`config.mk`:
```
export PLATFORM = ihp-sg13g2
export DESIGN_NAME = shift_pipe
export DESIGN_NICKNAME = d
export VERILOG_FILES = /design/src/rtl/shift_pipe.sv
export SDC_FILE = /design/constraint.sdc
export NUM_CORES = 1
export LEC_CHECK = 0
export BUFFER_PORTS_ARGS = -buffer_cell sg13g2_buf_2
export CAP_MARGIN = 20
export CORE_MARGIN = 22
export CORE_UTILIZATION = 38
export DETAILED_ROUTE_END_ITERATION = 10
export PLACE_DENSITY = 0.62
export SLEW_MARGIN = 10
export SYNTH_ARGS = -nofsm -noshare
export SYNTH_HDL_FRONTEND = slang
export SYNTH_SLANG_ARGS = --single-unit
```
`constraint.sdc`:
```
create_clock -name clk -period 0.9 [get_ports clk]
set_clock_uncertainty 0.05 [all_clocks]
set_input_delay 0.045 -clock clk [delete_from_list [all_inputs] [get_ports clk]]
set_output_delay 0.045 -clock clk [all_outputs]
set_load 0.01 [all_outputs]
```
`src/rtl/shift_pipe.sv`:
```
// shift_pipe: pipelined logarithmic barrel shifter with valid/ready on both sides.
// Supports SLL, SRL and SRA. Rotate-right is built only when SHIFT_PIPE_ROTATE_EN
// is defined; otherwise op 11 is executed as SRL and still reported as 11.
// Stage k shifts by 2^(STAGES-1-k), so the largest shift happens first, and every
// stage is registered. The whole pipe advances together or stalls together.
module shift_pipe #(
  parameter  int WIDTH = 32,
  localparam int SHW   = $clog2(WIDTH)
) (
  input  logic             clk,
  input  logic             rst,
  input  logic             in_valid,
  output logic             in_ready,
  input  logic [WIDTH-1:0] in_data,
  input  logic [SHW-1:0]   in_shamt,
  input  logic [1:0]       in_op,
  output logic             out_valid,
  input  logic             out_ready,
  output logic [WIDTH-1:0] out_data,
  output logic [1:0]       out_op
);

  localparam int STAGES = SHW;

  localparam logic [1:0] OP_SLL = 2'b00;
  localparam logic [1:0] OP_SRA = 2'b10;
  localparam logic [1:0] OP_ROR = 2'b11;

  // Stage registers and their next-state values
  logic [STAGES-1:0] vld_q, vld_d;
  logic [WIDTH-1:0]  data_q  [STAGES];
  logic [WIDTH-1:0]  data_d  [STAGES];
  logic [SHW-1:0]    shamt_q [STAGES];
  logic [SHW-1:0]    shamt_d [STAGES];
  logic [1:0]        op_q    [STAGES];
  logic [1:0]        op_d    [STAGES];
  logic              fill_q  [STAGES];
  logic              fill_d  [STAGES];

  // Inputs seen by each stage: the port for stage 0, the previous register otherwise
  logic [STAGES-1:0] src_vld;
  logic [WIDTH-1:0]  src_data  [STAGES];
  logic [SHW-1:0]    src_shamt [STAGES];
  logic [1:0]        src_op    [STAGES];
  logic              src_fill  [STAGES];

  logic advance;

  // One fixed-distance shift step; fill only ever lands in the vacated MSBs.
  function automatic logic [WIDTH-1:0] stage_shift(
    input logic [WIDTH-1:0] x,
    input logic [1:0]       op,
    input logic             fill,
    input int               sh
  );
    logic [WIDTH-1:0] fill_hi;
    logic [WIDTH-1:0] r;
    fill_hi = fill ? ~({WIDTH{1'b1}} >> sh) : '0;
    case (op)
      OP_SLL: r = x << sh;
`ifdef SHIFT_PIPE_ROTATE_EN
      OP_ROR: r = (x >> sh) | (x << (WIDTH - sh));
`else
      OP_ROR: r = x >> sh;
`endif
      default: r = (x >> sh) | fill_hi;
    endcase
    return r;
  endfunction

  // Global advance: the pipe moves whenever the final slot is empty or being drained
  assign advance   = !vld_q[STAGES-1] || out_ready;
  assign in_ready  = advance;
  assign out_valid = vld_q[STAGES-1];
  assign out_data  = data_q[STAGES-1];
  assign out_op    = op_q[STAGES-1];

  // Route each stage's source and compute its conditionally shifted next value
  always_comb begin
    src_vld      = '0;
    src_vld[0]   = in_valid;
    src_data[0]  = in_data;
    src_shamt[0] = in_shamt;
    src_op[0]    = in_op;
    src_fill[0]  = (in_op == OP_SRA) && in_data[WIDTH-1];
    for (int k = 1; k < STAGES; k++) begin
      src_vld[k]   = vld_q[k-1];
      src_data[k]  = data_q[k-1];
      src_shamt[k] = shamt_q[k-1];
      src_op[k]    = op_q[k-1];
      src_fill[k]  = fill_q[k-1];
    end
    vld_d = src_vld;
    for (int k = 0; k < STAGES; k++) begin
      shamt_d[k] = src_shamt[k];
      op_d[k]    = src_op[k];
      fill_d[k]  = src_fill[k];
      data_d[k]  = src_data[k];
      if (src_shamt[k][STAGES-1-k]) begin
        data_d[k] = stage_shift(src_data[k], src_op[k], src_fill[k], 1 << (STAGES-1-k));
      end
    end
  end

  // Stage register bank: reset flushes every slot, otherwise all stages move on advance
  always_ff @(posedge clk) begin
    if (rst) begin
      vld_q            <= '0;
      data_q[STAGES-1] <= '0;
      op_q[STAGES-1]   <= '0;
    end else if (advance) begin
      vld_q <= vld_d;
      for (int k = 0; k < STAGES; k++) begin
        data_q[k]  <= data_d[k];
        shamt_q[k] <= shamt_d[k];
        op_q[k]    <= op_d[k];
        fill_q[k]  <= fill_d[k];
      end
    end
  end

endmodule

```
==> reports/results.txt, run 1 <==
outcome: finished, violations left
violations in the final reports: max-fanout violations, negative setup slack
PnR worst setup slack: -0.299 ns
total routing resource utilization after global routing: 6.53%
slowest cell on the critical path: sg13g2_dfrbpq_2
post-CTS clock slew at the launch and capture registers of the worst setup and hold paths: 0.03 ns
area of all sequential standard cells: 0.00926 mm²
Core Region: 0.0516 mm²
setup TNS: -40.76 ns
Crit path top cell by count: sg13g2_buf_8
setup slack, reg-to-reg: -0.30 ns
routed len/inst: 23.0 µm
Worst slew margin: 91.7%
sum of routed wire length over all layers: 37.5 mm
Ports: 79
number of storage elements in the synthesis netlist: 189
area used by multi-input combinational logic: 0.00898 mm²
DP Wirelength: 27.4 mm
most repeated cell in the gate-level netlist after synthesis: sg13g2_dfrbpq_1
number of inserted filler cells in the final layout: 2,729
Synth-to-Final Area Change: 40.4%
maximum clock insertion buffer count: 3
nets: 1,673
number of max-cap violations: 0
per-instance average area after synthesis: 17.1 µm²
count of H-tree levels built during CTS: 5
y dimension of the die: 272 µm
WHS: 0.0552 ns
pin count of the biggest net entering global routing: 17
Antenna Diode Count: 0
origin of the worst min-delay path: in_shamt[4]
number of port buffers: 78
leading post-synthesis cells by cell area: sg13g2_dfrbpq_1 47%, sg13g2_mux2_1 11%, sg13g2_o21ai_1 8.1%
area enclosed by the die boundary: 0.0740 mm²
biggest cell delay along the critical path: 0.18 ns
worst-path cell chain: nor2b_2 -> inv_8 -> buf_8 -> nand2b_2 -> buf_8 -> buf_16 -> buf_1 -> buf_8 -> o21ai_1
number of different library cells in the post-synthesis netlist: 29
effective utilization at floorplan: 38.3%
Post-DRT Antenna Nets: 0
total gr overflow: 0
global-route layer with the greatest usage: Metal2
Power Dens Cells: 1020 mW/mm²
Worst Path Arrival: 1.39 ns
Clk pwr share: 28.1%
CP endpoint kind: flip-flop
area share of the largest cell type after synthesis: 46.9%
Seq pwr share: 51.1%
wire length of the first global-routing pass: 57.5 mm
switching component of the power: 5990 µW
Detailed Route Iter0 Violations: 391
total power consumption of the routed design: 28,200 µW
routability congestion estimate: 0.522
number of max-fanout violations in the final report: 1
maximum VDD drop: 0.0396 V
fraction of layout cells with a size suffix above 1: 27.3%
CTS tree: built
clock latency on the worst-skew pair: 0.37 ns
Horiz. Die Dim: 272 µm
ratio of routed vias to standard cells: 5.44
number of clock sinks seen by CTS: 189
count of TritonRoute iterations in the first routing pass: 4
Post-Route Utilization: 53.8%
Num CTS Buffers: 49
global routing Metal3 resource utilization: 10.1%
Tmin final: 1.20 ns
timing-limited maximum frequency: 834 MHz
initial antenna violation count: 0
top cells by instance count after synthesis: 189 x sg13g2_dfrbpq_1, 176 x sg13g2_o21ai_1, 136 x sg13g2_nand2_1
actual slew at the worst max-slew pin: 0.209 ns
Worst Reg2Reg Path Length in Cells: 9
count of yosys warnings during synthesis: 3
Metal2 Resource Use GR: 16.6%
required time of the worst setup path: 1.09 ns
via count of the first global-routing pass: 9,176
count of inserted tapcells: 0
critical path type: reg2reg
worst setup path startpoint: vld_q[4]
RSZ-0062 raised after global routing: true
dominant synthesized flop cell: sg13g2_dfrbpq_1
Reg2Reg Capture Point: data_q[0][85]
post-synthesis instance total: 1,157
part of the total power dissipated in combinational logic: 20.8%
hold violation count in the final report: 0
Synth Cell Area: 0.0198 mm²
Reg-to-Reg Start: vld_q[4]
number of max-slew violations in the final report: 0
switching share of total power: 21.2%
leading area contributor after synthesis: sg13g2_dfrbpq_1
internal power: 22,200 µW
Worst Path Max Fanout: 7
worst setup timing slack at the placement stage: -0.298 ns
Clk Tree Root Cell: sg13g2_buf_8
DRC violations left: 0
row cnt: 60
proportion of synthesized chip area in sequential cells: 46.9%
hold path cells: 5
worst setup path endpoint: data_q[0][85]
startpoint type of the worst setup path: flip-flop
number of failing setup endpoints in the final timing report: 189
global routing usage on Metal4: 0.0648%
Static Leak: 1.76 µW
Tcrit/Tclk final: 133%
HP Class: in2reg
via count: 8,876
==> cell type report <==
type                    count  area share, %
flip-flops and latches    189           33.4
multi-input cells         817           32.4
repair buffers            363           23.3
clock buffers              50           5.45
tie cells                 189           4.94
inverters                  21          0.464
clock inverters             3         0.0589
==> layout by cell type (no fill, tap or decap) <==
cell type               n
sg13g2_nor2_1          15
sg13g2_tiehi          189
sg13g2_buf_8           91
sg13g2_buf_1           81
sg13g2_a21oi_2         33
sg13g2_nand2b_1        27
sg13g2_dfrbpq_2         1
sg13g2_nor2b_1        100
sg13g2_nand2_2        124
sg13g2_nand3_1         12
sg13g2_xor2_1           1
sg13g2_nand2_1         42
sg13g2_o21ai_1        176
sg13g2_dlygate4sd3_1   57
sg13g2_inv_1           22
sg13g2_nor3_2           1
sg13g2_a21o_1          14
sg13g2_dfrbpq_1       188
sg13g2_nand2b_2         1
sg13g2_buf_2          105
sg13g2_or2_1            2
sg13g2_nand3b_1         3
sg13g2_buf_16          72
sg13g2_inv_8            1
sg13g2_a21oi_1        101
sg13g2_mux2_1         122
sg13g2_inv_2            1
sg13g2_a22oi_1         35
sg13g2_buf_4            7
sg13g2_nor2b_2          1
sg13g2_nor2_2           7
==> metal layers <==
layer   routed length, µm  share of wire (%)  up-vias
Metal2              20800                 56     3846
Metal4               1100                2.9        0
Metal3              15600                 42      173
Metal1                  -                  -     4857
Metal5                  0                  0        -
==> power by group through the flow <==
| stage | combinational, µW | clock (µW) | sequential (µW) |
|---|---|---|---|
| global placement | 5030 | 0 | 14400 |
| CTS | 5530 | 8050 | 14400 |
| floorplan | 3930 | 0 | 14000 |
| global route | 6400 | 8440 | 14600 |
| finish | 5880 | 7920 | 14400 |
| detailed placement | 5120 | 0 | 14500 |
==> metrics by stage <==
step / instance area (µm²) / instances
4_1_cts: 26200 / 1622
6_report: 27700 / 1632
2_1_floorplan: 21300 / 1345
3_5_place_dp: 22700 / 1497
3_3_place_gp: 22700 / 1495
5_1_grt: 27700 / 1632
==> worst min path at each step <==
stage / endpoint
floorplan: vld_q[0]
global placement: vld_q[0]
detailed placement: vld_q[0]
CTS: data_q[0][13]
global route: fill_q[0][0]
finish: data_q[0][13]
==> logic make-up (layout without fill, tap and decap cells) <==
logic type | Yosys count | after routing | share of synthesized area [%]
flip-flops | 189 | 189 | 46.9
buffers and inverters | 150 | 437 | 9.84
AND/OR/NAND/NOR | 335 | 335 | 14.4
XOR/XNOR | 1 | 1 | 0.0735
other | 1 | 189 | 0.0367
multiplexers | 122 | 122 | 11.2
AO/OA/AOI/OAI | 359 | 359 | 17.6
==> what timing repair did <==
item                                   in CTS  in global routing
resized for setup                         100                164
hold buffers                               57                  0
setup endpoints to repair                 189                191
endpoints found under the hold margin      43                  0
setup buffers                              16                 19
cloned                                      0                  0
pin swaps                                   4                 47
==> sequential cells by signal (all words and copies together) (netlist names) <==
name and count:
data_q 160, fill_q 4, op_q 10, shamt_q 10
vld_q 5
==> worst max-delay path, delay by kind of cell, from the launching register on <==
| kind | cells | cell delay [ns] |
|---|---|---|
| AOI/OAI and AO/OA | 1 | 0.09 |
| and+or+nand+nor | 2 | 0.26 |
| DFF | 1 | 0.18 |
| buffers and inverters | 6 | 0.48 |
(Power assumes the default switching activity.)
==> inputs of run 2 (changes only) <==
Settings changed: ABC_CLOCK_PERIOD_IN_PS from default to 900, RECOVER_POWER from default to 25.
==> run 2 against run 1 <==
  * Critical path depth unchanged
  * Via count about the same
  * Maximum frequency barely moved
  * Largest power group unchanged
  * The flow still finishes with violations (max-fanout violations, negative setup slack)
  * Critical endpoint unchanged
  * Clock-buffer cell count unchanged
  * First-iteration DRC count is 2.8% lower
==> reports/results.txt, run 2 (synthesis results as in run 1) <==
critical path type: reg2reg
PnR worst setup slack: -0.298 ns
ratio of routed vias to standard cells: 5.44
number of max-fanout violations in the final report: 1
y dimension of the die: 272 µm
Clk Tree Root Cell: sg13g2_buf_8
routed len/inst: 23.0 µm
DRC violations left: 0
most used cells in the layout excluding fill and tap cells: 189 x sg13g2_tiehi, 188 x sg13g2_dfrbpq_1, 176 x sg13g2_o21ai_1
register name with the most flops: data_q
RSZ-0062 raised after global routing: true
count of inserted tapcells: 0
Detailed Route Iter0 Violations: 380
total gr overflow: 0
DP Wirelength: 27.4 mm
Post-DRT Antenna Nets: 0
CTS tree: built
number of failing setup endpoints in the final timing report: 189
post-CTS clock slew at the launch and capture registers of the worst setup and hold paths: 0.03 ns
HP Class: in2reg
routability congestion estimate: 0.522
leading registers by flop count: data_q x160, op_q x10, shamt_q x10
hold violation count in the final report: 0
Tcrit/Tclk final: 133%
maximum clock insertion buffer count: 3
count of H-tree levels built during CTS: 5
initial antenna violation count: 0
Num CTS Buffers: 49
Antenna Diode Count: 0
clock latency on the worst-skew pair: 0.37 ns
total routing resource utilization after global routing: 6.53%
row cnt: 60
Tmin final: 1.20 ns
via count: 8,873
number of max-slew violations in the final report: 0
pin count of the biggest net entering global routing: 17
actual slew at the worst max-slew pin: 0.210 ns
number of flip-flops under the largest register name: 160
violations in the final reports: max-fanout violations, negative setup slack
Power Dens Cells: 1020 mW/mm²
Static Leak: 1.76 µW
setup TNS: -40.69 ns
effective utilization at floorplan: 38.3%
CP endpoint kind: flip-flop
Synth-to-Final Area Change: 40.3%
timing-limited maximum frequency: 834 MHz
number of port buffers: 78
nets: 1,673
startpoint type of the worst setup path: flip-flop
number of inserted filler cells in the final layout: 2,731
sum of routed wire length over all layers: 37.5 mm
WHS: 0.0550 ns
outcome: finished, violations left
number of max-cap violations: 0
maximum VDD drop: 0.0395 V
Worst slew margin: 91.6%
Horiz. Die Dim: 272 µm
area enclosed by the die boundary: 0.0740 mm²
via count of the first global-routing pass: 9,176
Core Region: 0.0516 mm²
commonest non-fill, non-tap cell in the layout: sg13g2_tiehi
number of clock sinks seen by CTS: 189
required time of the worst setup path: 1.09 ns
Worst Path Arrival: 1.39 ns
count of TritonRoute iterations in the first routing pass: 4
Worst Path Max Fanout: 7
wire length of the first global-routing pass: 57.5 mm
Ports: 79
fraction of layout cells with a size suffix above 1: 26.8%
total power consumption of the routed design: 28,200 µW
-- run 2: cell types whose count changed in the layout (fill, tap and decap cells not counted) --
| cell | previous run | this run |
|---|---|---|
| sg13g2_buf_2 | 105 | 97 |
| sg13g2_buf_1 | 81 | 89 |
-- run 2: stage by stage --
| stage | instances | utilization, % | setup WS, ns | area (µm²) |
|---|---|---|---|---|
| floorplan | 1345 | - | -0.0802 | 21300 |
| global placement | 1495 | 44.0 | -0.145 | 22700 |
| detailed placement | 1497 | 44.0 | -0.298 | 22700 |
| CTS | 1622 | 50.8 | -0.278 | 26200 |
| global route | 1632 | 53.7 | -0.367 | 27700 |
| finish | 1632 | 53.7 | -0.298 | 27700 |
-- run 2: area by class of cell --
class | count | area, µm² | area share, %
repair buffers | 363 | 6460 | 23.3
tie cells | 189 | 1370 | 4.95
clock inverters | 3 | 16.3 | 0.0589
flip-flops and latches | 189 | 9260 | 33.4
inverters | 21 | 129 | 0.465
clock buffers | 50 | 1510 | 5.45
multi-input cells | 817 | 8980 | 32.4
-- run 2: final timing paths --
kind | slack [ns] | cells after the start | endpoint | startpoint
hold / removal | 0.05 | 5 | data_q[0][13] | in_shamt[4]
setup reg to reg | -0.30 | 9 | data_q[0][85] | vld_q[4]
setup / recovery | -0.30 | 9 | data_q[0][85] | vld_q[4]
hold reg to reg | 0.23 | 2 | data_q[0][158] | data_q[0][158]
-- run 2: critical path, cell delays in order (launching register included) --
cell and delay [ns]:
sg13g2_dfrbpq_2 0.18, sg13g2_nor2b_2 0.11, sg13g2_inv_8 0.04, sg13g2_buf_8 0.06, sg13g2_nand2b_2 0.15, sg13g2_buf_8 0.14, sg13g2_buf_16 0.08, sg13g2_buf_1 0.08
sg13g2_buf_8 0.08, sg13g2_o21ai_1 0.09
-- run 2: per-layer routing --
| metal | vias up | share of wire (%) | track usage (%) | routed length [µm] |
|---|---|---|---|---|
| Metal1 | 4863 | - | - | - |
| Metal2 | 3853 | 56 | 16.6 | 20900 |
| Metal3 | 157 | 42 | 10.1 | 15600 |
| Metal4 | 0 | 2.7 | 0.0648 | 996 |
| Metal5 | - | 0 | 0 | 0 |
-- run 2: repair_timing --
action	4_1_cts	5_1_grt
hold buffers	57	0
gates resized for setup	100	164
hold endpoints to repair	43	0
pin swaps	4	47
setup buffers	16	19
cloned	0	0
endpoints found under the setup margin	189	191
-- run 2: report_power, final --
| part | switching, µW | internal, µW |
|---|---|---|
| logic | 2330 | 3540 |
| registers | 1030 | 13400 |
| clock network | 2630 | 5300 |
| total | 5990 | 22200 |
==> inputs of run 3 (changes only) <==
Settings changed: CORE_UTILIZATION 38 to 40, PLACE_DENSITY 0.62 to 0.65.
==> run 3 against run 2 <==
  * The flow still finishes with violations (max-fanout violations, negative setup slack)
  * Sequential share of layout area is 0.90 points higher
  * Clock-buffer cell count unchanged
  * Flip-flop and latch count unchanged
  * Non-clock buffer count is 14 lower
  * Register-to-register slack improved by 0.04 ns
  * Combinational power down 0.9%
  * Global-route usage grew 0.37 points
  * Die area down 4.2%
  * First-iteration DRC count grew 18%
  * Wire length is 1.6% lower
  * Critical path depth shrank 1
  * Clock power hardly changed
  * Critical path type unchanged
  * Highest routed layer unchanged
==> reports/results.txt, run 3 (synthesis results as in run 1) <==
outcome: finished, violations left
violations in the final reports: max-fanout violations, negative setup slack
routability congestion estimate: 0.522
maximum clock insertion buffer count: 3
via count of the first global-routing pass: 9,155
number of max-slew violations in the final report: 0
total routing resource utilization after global routing: 6.90%
sum of routed wire length over all layers: 36.9 mm
routed len/inst: 22.8 µm
hold violation count in the final report: 0
RSZ-0062 raised after global routing: true
Post-Layout Inst Area: 0.0270 mm²
DRC violations left: 0
family with the most delay on the worst path: buffers and inverters
Worst Path Arrival: 1.37 ns
Tmin final: 1.16 ns
register name with the most flops: data_q
setup slack, reg-to-reg: -0.26 ns
number of max-fanout violations in the final report: 1
actual slew at the worst max-slew pin: 0.184 ns
DP Wirelength: 27.3 mm
wire length of the first global-routing pass: 58.0 mm
part of the total power dissipated in combinational logic: 20.7%
ratio of routed vias to standard cells: 5.52
sum of buffers and inverters on the critical path: 5
most used cells in the layout excluding fill and tap cells: 189 x sg13g2_tiehi, 188 x sg13g2_dfrbpq_1, 176 x sg13g2_o21ai_1
commonest non-fill, non-tap cell in the layout: sg13g2_tiehi
HP Class: in2reg
Num CTS Buffers: 49
Detailed Route Iter0 Violations: 450
Clk Tree Root Cell: sg13g2_buf_8
number of inserted filler cells in the final layout: 2,551
number of clock sinks seen by CTS: 189
effective utilization at floorplan: 40.6%
uppermost metal layer occupied by signal nets: Metal4
area enclosed by the die boundary: 0.0709 mm²
Antenna Diode Count: 0
count of inserted tapcells: 0
Static Leak: 1.60 µW
Worst slew margin: 92.7%
Core Region: 0.0486 mm²
total gr overflow: 0
worst setup timing slack at the placement stage: -0.168 ns
leading registers by flop count: data_q x160, op_q x10, shamt_q x10
routed wire length on Metal4: 1.14 mm
number of flip-flops under the largest register name: 160
Seq pwr share: 51.2%
required time of the worst setup path: 1.11 ns
Ports: 79
Post-DRT Antenna Nets: 0
number of port buffers: 78
y dimension of the die: 266 µm
Synth-to-Final Area Change: 36.6%
CP endpoint kind: flip-flop
internal power: 22,200 µW
Crit path top cell by count: sg13g2_buf_8
critical path type: reg2reg
count of H-tree levels built during CTS: 5
initial antenna violation count: 0
biggest cell delay along the critical path: 0.18 ns
Clk pwr share: 28.1%
Power Dens Cells: 1040 mW/mm²
total power consumption of the routed design: 28,100 µW
startpoint type of the worst setup path: flip-flop
number of failing setup endpoints in the final timing report: 190
maximum VDD drop: 0.0288 V
PnR worst setup slack: -0.259 ns
Worst Path Max Fanout: 6
slowest cell on the critical path: sg13g2_dfrbpq_2
pin count of the biggest net entering global routing: 17
switching share of total power: 21.0%
worst-path cell chain: nor2b_2 -> inv_8 -> buf_8 -> nand2b_2 -> buf_2 -> buf_16 -> buf_8 -> mux2_1
Tcrit/Tclk final: 129%
switching component of the power: 5890 µW
Horiz. Die Dim: 266 µm
wl on Metal2: 20.7 mm
Metal3 wire length: 15.0 mm
timing-limited maximum frequency: 863 MHz
row cnt: 58
number of max-cap violations: 0
CTS tree: built
post-CTS clock slew at the launch and capture registers of the worst setup and hold paths: 0.03 ns
via count: 8,938
clock latency on the worst-skew pair: 0.37 ns
nets: 1,659
fraction of layout cells with a size suffix above 1: 24.3%
Post-Route Utilization: 55.5%
count of TritonRoute iterations in the first routing pass: 4
placement-stage cell area: 0.0228 mm²
-- run 3: cell count changes in the layout (fill, tap and decap cells not counted) --
| cell | delta |
|---|---|
| sg13g2_nand2_1 | +37 |
| sg13g2_buf_16 | -17 |
| sg13g2_buf_8 | +13 |
| sg13g2_buf_1 | -14 |
| sg13g2_a21oi_2 | -8 |
| sg13g2_a21oi_1 | +8 |
| sg13g2_buf_2 | +8 |
| sg13g2_dlygate4sd3_1 | -1 |
| sg13g2_nand2_2 | -37 |
| sg13g2_buf_4 | -3 |
-- run 3: tightest hold or removal path, cell delays in order --
cell            delay [ns]
sg13g2_buf_2          0.07
sg13g2_nor2_2         0.06
sg13g2_buf_8          0.09
sg13g2_a22oi_1        0.08
sg13g2_o21ai_1        0.06
-- run 3: path summary, 6_finish.rpt --
kind               endpoint           start  cells past startpoint
max            fill_q[0][2]        vld_q[4]                      8
min           data_q[0][24]        in_op[0]                      5
max reg2reg    fill_q[0][2]        vld_q[4]                      8
min reg2reg  data_q[0][156]  data_q[0][156]                      2
-- run 3: cell type report --
class | instances | area [µm²] | area share [%]
tie cells | 189 | 1370 | 5.08
clock inverters | 3 | 16.3 | 0.0605
clock buffers | 50 | 1510 | 5.60
inverters | 21 | 129 | 0.477
flip-flops and latches | 189 | 9260 | 34.3
multi-input cells | 817 | 8800 | 32.6
repair buffers | 349 | 5910 | 21.9
-- run 3: per-stage QoR --
step           hold WS (ns)  setup TNS (ns)  cells
6_report             0.0306          -37.05   1618
2_1_floorplan         0.101          -10.35   1345
3_3_place_gp          0.178          -20.07   1493
3_5_place_dp          0.179          -23.18   1493
4_1_cts              0.0108          -35.22   1618
5_1_grt              0.0296          -46.36   1618
-- run 3: power groups by stage --
stage | Clock (µW) | Combinational, µW | Sequential, µW
final | 7900 | 5820 | 14400
after detailed placement | 0 | 5260 | 14400
after floorplan | 0 | 3930 | 14000
after global routing | 8370 | 6310 | 14500
after global placement | 0 | 5170 | 14400
after CTS | 7990 | 5780 | 14400
-- run 3: metal layers --
metal / track usage [%] / up-vias
Metal3: 10.2 / 200
Metal1: - / 4817
Metal2: 18.2 / 3921
Metal4: 0.0248 / 0
Metal5: 0 / -
-- run 3: what timing repair did --
action,CTS,global route
gates resized for setup,150,39
pin swaps,51,5
hold buffers,56,0
setup buffers,18,6
endpoints found under the setup margin,189,191
hold endpoints to repair,42,0
